--- src/rtl/pipe_stage_buf.sv ---
// pipe_stage_buf: DEPTH-entry first-word-fall-through pipeline buffer with freeze/flush.
// Define PIPE_STAGE_BUF_STALL_CNT_EN to enable the saturating stall counter.
module pipe_stage_buf #(
  parameter int DATA_W = 32,
  parameter int DEST_W = 4,
  parameter int DEPTH  = 2
) (
  input  logic                       clk,
  input  logic                       rst,
  input  logic                       in_valid,
  output logic                       in_ready,
  input  logic                       in_wb_en,
  input  logic                       in_mem_r_en,
  input  logic [DEST_W-1:0]          in_dest,
  input  logic [DATA_W-1:0]          in_alu_res,
  input  logic [DATA_W-1:0]          in_mem_data,
  input  logic                       freeze,
  input  logic                       flush,
  output logic                       out_valid,
  input  logic                       out_ready,
  output logic                       out_wb_en,
  output logic                       out_mem_r_en,
  output logic [DEST_W-1:0]          out_dest,
  output logic [DATA_W-1:0]          out_alu_res,
  output logic [DATA_W-1:0]          out_mem_data,
  output logic [$clog2(DEPTH+1)-1:0] count,
  output logic [15:0]                stall_cnt
);
  localparam int PW = $clog2(DEPTH);
  localparam int CW = $clog2(DEPTH+1);
  localparam int EW = 2 + DEST_W + 2*DATA_W;
  logic [EW-1:0] mem [DEPTH];
  logic [EW-1:0] head, last;
  logic [PW-1:0] rd_ptr, wr_ptr;
  logic push, pop;
  function automatic logic [PW-1:0] inc(input logic [PW-1:0] p);
    return p == PW'(DEPTH-1) ? '0 : p + 1'b1;
  endfunction
  assign in_ready = (count != CW'(DEPTH)) & ~freeze & ~flush;
  assign out_valid = count != '0;
  assign push = in_valid & in_ready;
  assign pop = out_valid & out_ready & ~freeze;
  // An empty buffer keeps showing the last head's data; control bits are gated.
  assign head = out_valid ? mem[rd_ptr] : last;
  assign out_wb_en = head[EW-1] & out_valid;
  assign out_mem_r_en = head[EW-2] & out_valid;
  assign out_dest = head[2*DATA_W +: DEST_W];
  assign out_alu_res = head[DATA_W +: DATA_W];
  assign out_mem_data = head[DATA_W-1:0];
  always_ff @(posedge clk or posedge rst) begin
    if (rst) begin
      count <= '0;
      rd_ptr <= '0;
      wr_ptr <= '0;
      last <= '0;
      for (int i = 0; i < DEPTH; i++) mem[i] <= '0;
    end else begin
      if (out_valid) last <= mem[rd_ptr];
      if (flush) begin
        count <= '0;
        rd_ptr <= '0;
        wr_ptr <= '0;
      end else begin
        if (push) begin
          mem[wr_ptr] <= {in_wb_en, in_mem_r_en, in_dest, in_alu_res, in_mem_data};
          wr_ptr <= inc(wr_ptr);
        end
        if (pop) rd_ptr <= inc(rd_ptr);
        count <= (push & ~pop) ? count + 1'b1 : (~push & pop) ? count - 1'b1 : count;
      end
    end
  end
`ifdef PIPE_STAGE_BUF_STALL_CNT_EN
  always_ff @(posedge clk or posedge rst) begin
    if (rst) stall_cnt <= '0;
    else if (in_valid & ~in_ready & ~&stall_cnt) stall_cnt <= stall_cnt + 1'b1;
  end
`else
  assign stall_cnt = '0;
`endif
endmodule

--- config.mk ---
export PLATFORM = asap7
export DESIGN_NAME = pipe_stage_buf
export DESIGN_NICKNAME = d
export VERILOG_FILES = /design/src/rtl/pipe_stage_buf.sv
export SDC_FILE = /design/constraint.sdc
export NUM_CORES = 1
export LEC_CHECK = 0
export BUFFER_PORTS_ARGS = -buffer_cell BUFx2_ASAP7_75t_R
export CORE_MARGIN = 1.2
export CORE_UTILIZATION = 54
export CORNER = TC
export CTS_BUF_LIST = BUFx4_ASAP7_75t_R
export DETAILED_ROUTE_END_ITERATION = 10
export PLACE_DENSITY = 0.88
export SYNTH_ARGS = -nofsm -noshare
export SYNTH_HDL_FRONTEND = slang
export SYNTH_SLANG_ARGS = --single-unit
export TNS_END_PERCENT = 5
--- constraint.sdc ---
# times in ps, capacitances in fF
create_clock -name clk -period 610 [get_ports clk]
set_input_delay 30.5 -clock clk [delete_from_list [all_inputs] [get_ports clk]]
set_output_delay 30.5 -clock clk [all_outputs]
set_load 5 [all_outputs]
==> results of run 1 <==
==> metal layers <==
metal	GRT usage, %	share of wire [%]
M2	25.6	30
M5	2.98	3.2
M4	3.37	14
M7	0	0
M3	25.8	53
M6	0	0
==> how the worst min path moves through the flow <==
stage | depth (start not counted) | slack, ps | to
after floorplan | 1 | 25 | count[1]
after global placement | 2 | 48 | count[1]
after detailed placement | 2 | 49 | count[1]
after CTS | 6 | 2 | count[1]
after global routing | 6 | 4 | count[1]
final | 5 | 4 | mem[89]
==> area by class of cell <==
| class | instances | area [um2] | share of cell area (%) |
|---|---|---|---|
| clock buffer | 54 | 5.51 | 2.88 |
| clock inverter | 3 | 0.175 | 0.0914 |
| inverter | 216 | 9.56 | 4.99 |
| multi-input combinational | 511 | 49.1 | 25.7 |
| sequential | 212 | 80.4 | 42.0 |
| tap | 120 | 3.50 | 1.83 |
| tie | 228 | 9.97 | 5.21 |
| timing repair buffer | 452 | 33.3 | 17.4 |
==> power groups by stage <==
stage	registers, mW	clock network [mW]	logic, mW
6_report	0.617	0.302	0.615
5_1_grt	0.622	0.317	0.642
4_1_cts	0.615	0.300	0.604
3_5_place_dp	0.624	0	0.536
3_3_place_gp	0.621	0	0.529
2_1_floorplan	0.619	0	0.443
==> synth_stat cells (2+ instances only) <==
library cell	number	share of area (%)
AND2x2	4	0.24
AO21x1	213	13
BUFx2	78	3.9
BUFx3	10	0.60
BUFx6f	2	0.20
DFFASRHQNx1	212	55
INVx1	215	6.4
NAND2x1	71	4.2
NAND2x2	2	0.20
OA211x2	72	5.7
OA21x2	141	9.8
OAI21x1	2	0.16
==> worst register-to-register path, stage by stage (launching register included) <==
cell and delay [ps]:
DFFASRHQNx1 74, INVx3 19, OA211x2 82, NAND2x2 94, BUFx3 84, OA21x2 57
BUFx2 18
==> flip-flops by register name, summed over array words and instances (netlist names) <==
| register | flops |
|---|---|
| count | 2 |
| rd_ptr | 1 |
| wr_ptr | 1 |
| last | 68 |
| mem | 140 |
==> per-stage QoR <==
step           utilization, %  hold slack (ps)
2_1_floorplan               -             25.1
3_3_place_gp             62.1             48.0
3_5_place_dp             62.1             49.5
4_1_cts                  72.2             1.81
5_1_grt                  72.3             4.03
6_report                 72.3             3.79
==> cells by family (layout without fill, tap and decap cells) <==
kind of cell	count (synthesis)	after routing
flops	212	212
simple gates	81	81
xor+xnor	1	1
buf+inv	307	725
compound gates	429	429
other cells	2	228
==> what timing repair did <==
action                    4_1_cts  5_1_grt
hold endpoints to repair      243        8
hold buffers                  291        1
setup buffers                   0        0
==> qor.log, run 1 <==
[outcome] run status completed
[clock_tree] Resize count post-CTS 0
[clock_tree] total CTS buffers 38
[setup_path] worst flop-to-flop path startpoint count[0]
[place] worst slack at placement 187 ps
[die] overall die height 18.9 um
[route] number of optimization iterations in the first detailed-route pass 4
[finish] final antenna diode count 0
[setup_path] cell family contributing the most delay on the critical path compound AO/OA/AOI/OAI gates
[die] effective utilization at floorplan 55.2%
[timing] Final Hold Vio Count 0
[place] Port Buf Inserts 149
[setup_path] maximum single-stage delay on the critical path 85 ps
[finish] Layout Cell Area excl Fill 192 um2
[power_and_ir_drop] sequential cell fraction of total power 40.2%
[finish] number of fillers in the final layout 1105
[global_route] global-route total usage across every layer 11.8%
[timing] unrepaired setup endpoints after global routing false
[place] cell count after placement 1447
[yosys] Synth Area per Inst 0.142 um2
[die] I/O pin count 166
[finish] final non-filler cell total 1796
[timing] total negative slack 0 ps
[timing] Finish-stage setup viols 0
[setup_path] arrival time at the worst endpoint 432 ps
[route] average wire per cell in the routed design 1.96 um
[route] Post-Route WL 3530 um
[setup_path] Crit path depth 5
[setup_path] startpoint class of the critical path flop
[power_and_ir_drop] part of the power in combinational logic 40.1%
[die] Placement Rows 60
[finish] most frequent standard cell in the layout excluding fill and tap cells BUFx2
[die] core area 265 um2
[clock_tree] clock slew at reported path FFs 19 ps
[setup_path] CP endpoint kind output pin
[power_and_ir_drop] Clock power frac 19.7%
[yosys] combinational family with the most area after synthesis compound AO/OA/AOI/OAI gates
[route] detailed-route vias per instance 6.60
[yosys] synthesized-area fraction occupied by ao, oa, aoi and oai cells 28.6%
[clock_tree] CTS max path bufs 3
[die] width of the chip 18.9 um
[finish] NumNets Final 1735
[route] routed length on M2 1060 um
[place] placed wire-length estimate after detailed placement 1860 um
[yosys] Yosys cell types 22
[setup_path] ordered cell list for the critical path AND2x2 > INVx2 > OA211x2 > AO21x1 > BUFx2
[timing] setup slack after layout 147 ps
[setup_path] worst reg-to-reg path cell count 6
[timing] Rel. slew slack 2.56%
[setup_path] data required time at the worst endpoint 580 ps
[power_and_ir_drop] Internal 1.02 mW
[finish] most frequent cells in the layout BUFx2 (441), AO21x1 (213), INVx1 (212), DFFASRHQNx1 (212), TIEHIx1 (212)
[die] Total Die Area 355 um2
[yosys] Synth Register Bits 212
[place] area after detailed placement 165 um2
[yosys] Async SR Flop Fraction 100%
[setup_path] Crit Path Class flop to output pin
[finish] share of post-route cells with drive strength above 1 43.7%
[setup_path] setup slack on the worst flop-to-flop path 160 ps
[route] number of remaining DRC errors 0
[global_route] Overflow after GRT 0
[setup_path] largest driver fanout on the critical path 72
[route] Vias 11.9k
[timing] worst-case clock skew 5.81 ps
[power_and_ir_drop] power per unit of standard cell area 8010 nW/um2
[setup_path] worst reg2reg endpoint mem[106]
[route] post-route antenna net violation count 0
[setup_path] critical-path cell with the highest stage delay OA211x2
[global_route] via count of the first global-routing pass 11.4k
[yosys] Synth warnings 1
[global_route] maximum number of pins on one net before global-route repair 114
[timing] Tmin final 463 ps
[route] M4 wire len 494 um
[power_and_ir_drop] switching fraction of total power 33.4%
[timing] maximum operating frequency 2160 MHz
[clock_tree] TritonCTS clock tree built
[yosys] Top FF cell, synth DFFASRHQNx1
[setup_path] WP buf/inv 2
[clock_tree] root buffer cell BUFx4
[yosys] Mapped Area 146 um2
[power_and_ir_drop] LEAKAGE 125 nW
[timing] measured slew at the worst slew-check pin 312 ps
[setup_path] first element of the critical path count[1]
[power_and_ir_drop] sw power 513 uW
[power_and_ir_drop] largest voltage drop on the vdd net 0.00397 V
[worst_hold_path] Hold Path Class input port to asynchronous set/reset pin
[global_route] global-route wire length before repair 5680 um
[yosys] basic-gate share of the synthesized area counting and, or, nand and nor cells 4.94%
[yosys] adder-cell share of the synthesized area 0%
[job] max_cap viols 0
[clock_tree] total number of H-tree levels 2
[route] wire length on M3 1860 um
[timing] share of the cycle needed by the critical path after routing 75.9%
[finish] area growth from synthesis to final layout 31.0%
[yosys] xor/xnor share of the synthesized area 0.110%
[clock_tree] clock latency on the worst-skew pair 91 ps
[power_and_ir_drop] final total power 1.53 mW
[yosys] proportion of synthesized chip area in sequential cells 55.0%
[clock_tree] clk sinks 212
[timing] final slew viol count 0
[setup_path] destination of the critical timing path out_mem_data[17]
[yosys] post-synthesis cell count 1032
[place] final estimated routing congestion in global placement 0.534
[route] initial detailed-routing violation count 262
No activity file was read; power rests on OpenSTA's default activity.
==> run 2, diff against run 1 <==
clock period = 425 ps   (was 610 ps; I/O delays follow)
==> qor.log, run 2 (same netlist as run 1, synthesis figures left out) <==
[timing] Rel. slew slack -17.4% [-20 points]
[setup_path] ordered cell list for the critical path AND2x2 > INVx3 > BUFx10 > OA211x2 > AO21x1 > BUFx2
[route] detailed-route vias per instance 6.64 [+0.57%]
[die] Placement Rows 60 [unchanged]
[die] width of the chip 18.9 um [unchanged]
[setup_path] CP endpoint kind output pin
[die] effective utilization at floorplan 55.2% [unchanged]
[clock_tree] clk sinks 212 [unchanged]
[die] overall die height 18.9 um [unchanged]
[route] number of remaining DRC errors 0 [unchanged]
[power_and_ir_drop] largest voltage drop on the vdd net 0.00568 V [+43%]
[worst_hold_path] Min-Delay Endpoint mem[42]
[setup_path] worst reg2reg endpoint mem[128]
[finish] most frequent cells in the layout BUFx2 (444), AO21x1 (213), INVx1 (212), DFFASRHQNx1 (212), TIEHIx1 (212)
[finish] most frequent standard cell in the layout excluding fill and tap cells BUFx2
[timing] maximum operating frequency 2440 MHz
[setup_path] largest driver fanout on the critical path 47 [-35%]
[power_and_ir_drop] power per unit of standard cell area 11400 nW/um2 [+42%]
[timing] Finish-stage setup viols 0 [unchanged]
[outcome] violated checks max-slew violations
[power_and_ir_drop] switching fraction of total power 33.7% [+0.26 points]
[clock_tree] CTS max path bufs 3 [unchanged]
[clock_tree] clock slew at reported path FFs 19 ps [about the same]
[setup_path] maximum single-stage delay on the critical path 74 ps [-11 ps]
[finish] post-route core utilization 72.7% [+0.45 points]
[finish] largest register by flop count mem
[die] I/O pin count 166 [unchanged]
[setup_path] worst flop-to-flop path startpoint count[0]
[place] final estimated routing congestion in global placement 0.543 [+1.7%]
[setup_path] Crit Path Class flop to output pin
[finish] final antenna diode count 0 [unchanged]
[clock_tree] total number of H-tree levels 2 [unchanged]
[finish] NumNets Final 1746 [+0.63%]
[route] post-route antenna net violation count 0 [unchanged]
[global_route] via count of the first global-routing pass 11.4k [-0.31%]
[global_route] Overflow after GRT 0 [unchanged]
[power_and_ir_drop] LEAKAGE 127 nW [+1.6%]
[power_and_ir_drop] sw power 741 uW [+44%]
[timing] total negative slack 0 ps [unchanged]
[clock_tree] total CTS buffers 37 [-2.6%]
[finish] share of post-route cells with drive strength above 1 44.2% [+0.49 points]
[route] Post-Route WL 3620 um [+2.7%]
[clock_tree] root buffer cell BUFx4
[place] placed wire-length estimate after detailed placement 1910 um [+2.7%]
[setup_path] WP buf/inv 3 [+1]
[finish] number of flip-flops in the largest register 140 [unchanged]
[setup_path] cell family contributing the most delay on the critical path buffers and inverters
[global_route] maximum number of pins on one net before global-route repair 107 [-6.1%]
[power_and_ir_drop] Clock power frac 19.5% [-0.2 points]
[place] Port Buf Inserts 149 [unchanged]
[setup_path] worst reg-to-reg path cell count 6 [unchanged]
[global_route] global-route total usage across every layer 11.9% [+0.11 points]
[worst_hold_path] Hold Path Class input port to flop
[setup_path] critical-path cell with the highest stage delay DFFASRHQNx1
[route] average wire per cell in the routed design 2.00 um [+2.0%]
[job] max_cap viols 0 [unchanged]
[worst_hold_path] start point of the worst min-delay path in_alu_res[10]
[setup_path] arrival time at the worst endpoint 388 ps [-44 ps]
[outcome] run status finished, violations left
[power_and_ir_drop] part of the power in combinational logic 40.2% [about the same]
[die] Total Die Area 355 um2 [unchanged]
[finish] largest registers mem (140), last (68), count (2)
[clock_tree] TritonCTS clock tree built
[timing] worst-case clock skew 6.27 ps [+0.462 ps]
[global_route] global-route wire length before repair 5700 um [+0.46%]
[setup_path] setup slack on the worst flop-to-flop path 73 ps [-87 ps]
[timing] unrepaired setup endpoints after global routing false
[power_and_ir_drop] Internal 1.46 mW [+43%]
[setup_path] startpoint class of the critical path flop
[timing] Tmin final 409 ps
[finish] area growth from synthesis to final layout 31.8%
[setup_path] data required time at the worst endpoint 404 ps [-176 ps]
[route] number of optimization iterations in the first detailed-route pass 6 [+2]
[timing] measured slew at the worst slew-check pin 376 ps [+63.9 ps]
[route] initial detailed-routing violation count 322 [+23%]
[timing] Final Hold Vio Count 0 [unchanged]
[route] Vias 12.0k [+1.2%]
[timing] final slew viol count 47 [+47]
[die] core area 265 um2 [unchanged]
[timing] share of the cycle needed by the critical path after routing 96.2%
[power_and_ir_drop] sequential cell fraction of total power 40.4% [+0.2 points]
[clock_tree] clock latency on the worst-skew pair 91 ps [about the same]
[worst_hold_path] Min-Delay Path Depth 5
-- run 2: through the flow --
stage / instances / hold slack, ps / setup WS, ps / power, mW / instance area [um2]
finish: 1807 / 4.44 / 15.9 / 2.20 / 193
global route: 1807 / 0.172 / 5.37 / 2.26 / 193
CTS: 1802 / 0.606 / 4.51 / 2.17 / 192
detailed placement: 1454 / 40.1 / 104 / 1.67 / 165
global placement: 1454 / 40.7 / 112 / 1.65 / 165
floorplan: 1258 / 15.9 / 121 / 1.52 / 156
-- run 2: layout make-up --
class / instances / area [um2]
clock inverters: 4 / 0.248
clock buffers: 52 / 5.31
multi-input cells: 511 / 49.3
repair buffers: 464 / 34.5
tie cells: 228 / 9.97
well taps: 120 / 3.50
fillers: 1123 / 72.4
flip-flops and latches: 212 / 80.4
inverters: 216 / 9.58
-- run 2: metal layers --
metal	up-vias	GRT usage, %	wire, um
M1	4355	-	-
M2	6337	25.8	1050
M3	1146	26.4	1920
M4	153	2.80	514
M5	0	3.15	137
M6	0	0	0
M7	-	0	0
-- run 2: worst max path at each step --
| stage | from | endpoint | slack, ps | cells past startpoint |
|---|---|---|---|---|
| finish | count[0] | out_mem_data[6] | 16 | 6 |
| floorplan | rst | count[0] | 121 | 1 |
| detailed placement | count[1] | out_mem_data[12] | 104 | 6 |
| global route | count[0] | out_alu_res[30] | 5 | 6 |
| global placement | count[1] | out_alu_res[29] | 112 | 6 |
| CTS | count[1] | out_mem_data[12] | 5 | 6 |
-- run 2: power groups by stage --
| stage | combinational, mW | clock, mW | sequential (mW) |
|---|---|---|---|
| after floorplan | 0.636 | 0 | 0.889 |
| after global placement | 0.761 | 0 | 0.893 |
| after detailed placement | 0.769 | 0 | 0.897 |
| after CTS | 0.864 | 0.424 | 0.884 |
| after global routing | 0.921 | 0.448 | 0.895 |
| final | 0.883 | 0.428 | 0.888 |
-- run 2: worst reg2reg max path, stage by stage (launching register included) --
cell         delay [ps]
DFFASRHQNx1          76
INVx3                22
OA211x2              44
BUFx6f               49
AO21x1              102
OA21x2               23
BUFx2                18
-- run 2: repair_timing --
item	in CTS	in global routing
hold buffers	292	3
setup endpoints to repair	0	51
setup buffers	0	2
resized for setup	0	4
hold endpoints to repair	245	23
==> run 3, diff against run 2 <==
ABC_AREA = 1   (was not set)
CORE_UTILIZATION = 53   (was 54)
PLACE_DENSITY = 0.87   (was 0.88)
==> qor.log, run 3 <==
[power_and_ir_drop] LEAKAGE 127 nW [-0.13%]
[finish] area of combinational cells with multiple inputs 52.4 um2 [+6.5%]
[route] number of remaining DRC errors 0 [unchanged]
[timing] worst-case clock skew 7.17 ps [+0.895 ps]
[place] Port Buf Inserts 149 [unchanged]
[setup_path] setup slack on the worst flop-to-flop path 44 ps [-29 ps]
[yosys] Yosys cell types 26 [+18%]
[yosys] Synth Register Bits 212 [unchanged]
[yosys] dominant cell type by area after synthesis DFFASRHQNx1
[global_route] maximum number of pins on one net before global-route repair 108 [+0.93%]
[route] M4 wire len 449 um [-13%]
[place] worst slack at placement 107 ps [+3.63 ps]
[route] number of optimization iterations in the first detailed-route pass 4 [-2]
[setup_path] arrival time at the worst endpoint 389 ps [about the same]
[yosys] proportion of synthesized chip area in sequential cells 57.5% [+2.5 points]
[place] final estimated routing congestion in global placement 0.530 [-2.4%]
[global_route] global-route wire length before repair 5130 um [-10%]
[route] wire length on M3 1760 um [-8.4%]
[timing] setup slack after layout 14.7 ps [-1.21 ps]
[worst_hold_path] start point of the worst min-delay path in_dest[0]
[setup_path] largest driver fanout on the critical path 72 [+53%]
[die] Total Die Area 347 um2 [-2.2%]
[die] Placement Rows 59 [-1.7%]
[outcome] run status completed
[finish] area growth from synthesis to final layout 34.9%
[route] initial detailed-routing violation count 272 [-16%]
[route] average wire per cell in the routed design 2.09 um [+4.3%]
[yosys] Synth Area per Inst 0.171 um2 [+21%]
[yosys] Mapped Area 140 um2 [-4.4%]
[clock_tree] TritonCTS clock tree built
[finish] number of flip-flops in the largest register 140 [unchanged]
[timing] final slew viol count 0 [-100%]
[die] I/O pin count 166 [unchanged]
[setup_path] data required time at the worst endpoint 404 ps [about the same]
[finish] Layout Cell Area excl Fill 189 um2 [-2.1%]
[timing] Rel. slew slack 37.6% [+55 points]
[die] effective utilization at floorplan 54.4% [-0.80 points]
[setup_path] worst reg-to-reg path cell count 9 [+3]
[clock_tree] total number of H-tree levels 2 [unchanged]
[yosys] Async SR Flop Fraction 100% [unchanged]
[finish] most frequent standard cell in the layout excluding fill and tap cells BUFx2
[setup_path] Crit Path Class flop to output pin
[finish] Seq. cell area 80.4 um2 [unchanged]
[yosys] most frequently used cell type in the post-synthesis netlist DFFASRHQNx1
[power_and_ir_drop] power per unit of standard cell area 17900 nW/um2 [+57%]
[setup_path] worst flop-to-flop path startpoint count[1]
[global_route] via count of the first global-routing pass 10.1k [-11%]
[timing] Final Hold Vio Count 0 [unchanged]
[yosys] Top FF cell, synth DFFASRHQNx1
[clock_tree] root buffer cell BUFx4
[finish] largest register by flop count mem
[job] max_cap viols 0 [unchanged]
[clock_tree] clock latency on the worst-skew pair 91 ps [about the same]
[die] core area 257 um2 [-3.0%]
[worst_hold_path] Hold Path Class input port to flop
[clock_tree] total CTS buffers 38 [+2.7%]
[finish] post-route core utilization 73.3% [+0.62 points]
[place] area after detailed placement 160 um2 [-3.1%]
[finish] final antenna diode count 0 [unchanged]
[timing] maximum operating frequency 2440 MHz [-0.29%]
[finish] most frequent cells in the layout BUFx2 (450), DFFASRHQNx1 (212), TIEHIx1 (212)
[timing] total negative slack 0 ps [unchanged]
[yosys] commonest cells in the netlist DFFASRHQNx1 (212), OA21x2 (140), NOR2x1 (75)
[setup_path] CP endpoint kind output pin
[global_route] Overflow after GRT 0 [unchanged]
[route] max layer used M5
[finish] number of fillers in the final layout 1016 [-9.5%]
[power_and_ir_drop] largest voltage drop on the vdd net 0.00942 V [+66%]
[clock_tree] clock slew at reported path FFs 19 ps [about the same]
[clock_tree] clk sinks 212 [unchanged]
[route] detailed-route vias per instance 6.65 [+0.21%]
[route] Post-Route WL 3380 um [-6.7%]
[route] post-route antenna net violation count 0 [unchanged]
[route] routed length on M2 1050 um [+0.19%]
[yosys] cell types with the largest area share after synthesis DFFASRHQNx1 (57%), OA21x2 (10%), AOI22x1 (7.1%), NOR2x1 (4.7%), NAND2x1 (4.6%)
[finish] largest registers mem (140), last (68), count (2)
[setup_path] worst reg2reg endpoint mem[122]
[clock_tree] CTS max path bufs 3 [unchanged]
[setup_path] startpoint class of the critical path flop
[timing] Tmin final 410 ps [+1.21 ps]
[timing] Finish-stage setup viols 0 [unchanged]
[worst_hold_path] Min-Delay Endpoint mem[64]
[timing] measured slew at the worst slew-check pin 200 ps [-176 ps]
[worst_hold_path] Min-Delay Path Depth 5 [unchanged]
[place] placed wire-length estimate after detailed placement 1830 um [-4.5%]
[yosys] Synth warnings 1 [unchanged]
[die] width of the chip 18.6 um [-1.1%]
[timing] unrepaired setup endpoints after global routing false
[timing] share of the cycle needed by the critical path after routing 96.5% [+0.28 points]
[timing] Worst Hold Margin 5.72 ps [+1.28 ps]
[die] overall die height 18.6 um [-1.1%]
[yosys] post-synthesis cell count 816 [-21%]
[route] Vias 10.8k [-10%]
[yosys] area share of the largest cell type after synthesis 57.5% [+2.5 points]
[finish] share of post-route cells with drive strength above 1 51.8% [+7.5 points]
[finish] NumNets Final 1557 [-11%]
[global_route] global-route total usage across every layer 11.2% [-0.73 points]
## run 3: cell count changes after synthesis, sizes merged, moves of 68 or more
cell and change:
AO21 -140, AOI22 +68, INV -205, NOR2 +76
OA211 -72, OR2 +68
## run 3: through the flow
step	cells	power (mW)
after floorplan	1042	2.48
after global placement	1252	2.76
after detailed placement	1252	2.78
after CTS	1573	3.32
after global routing	1617	3.47
final	1617	3.37
## run 3: layer usage
layer | GRT usage [%] | up-vias
M1 | - | 3834
M5 | 2.63 | 0
M4 | 3.05 | 123
M2 | 25.7 | 5845
M7 | 0 | -
M6 | 0 | 0
M3 | 23.7 | 951
## run 3: area by class of cell
class	count	share of cell area (%)
Sequential cell	212	42.6
Tie cell	228	5.29
Clock inverter	8	0.263
Clock buffer	50	2.71
Inverter	11	0.356
Timing Repair Buffer	475	19.1
Multi-Input combinational cell	515	27.8
Tap cell	118	1.82
## run 3: worst max path at each step
stage,from,endpoint,slack (ps),depth (start not counted)
3_5_place_dp,count[1],out_mem_data[5],107,6
6_report,count[0],out_alu_res[27],15,4
3_3_place_gp,count[1],out_mem_data[5],110,6
2_1_floorplan,rst,count[0],121,1
5_1_grt,count[1],out_mem_data[5],11,6
4_1_cts,count[1],out_mem_data[5],8,6
## run 3: where the power goes
group	switching (mW)	internal [mW]	leakage [nW]
Combinational	0.911	0.807	81.6
Clock	0.213	0.214	6.43
Sequential	0.192	1.04	38.9
Total	1.32	2.06	127
## run 3: cells by family (layout without fill, tap and decap cells)
family | count (synthesis) | after routing | share of synthesized area, %
AO/OA/AOI/OAI | 287 | 287 | 22.6
other | 2 | 228 | 0.0626
flip-flops | 212 | 212 | 57.5
XOR/XNOR | 2 | 2 | 0.229
AND/OR/NAND/NOR | 226 | 226 | 14.7
buffers and inverters | 87 | 544 | 4.94
## run 3: worst max-delay path: stages, from the launching register on
cell and delay, ps:
DFFASRHQNx1 73, AND2x2 36, BUFx10 46, AOI22x1 46
BUFx2 41
## run 3: repair_timing
action / in CTS / in global routing
hold buffers: 263 / 38
endpoints found under the hold margin: 247 / 64
gates resized for setup: 0 / 1
endpoints found under the setup margin: 0 / 23
setup buffers: 0 / 5
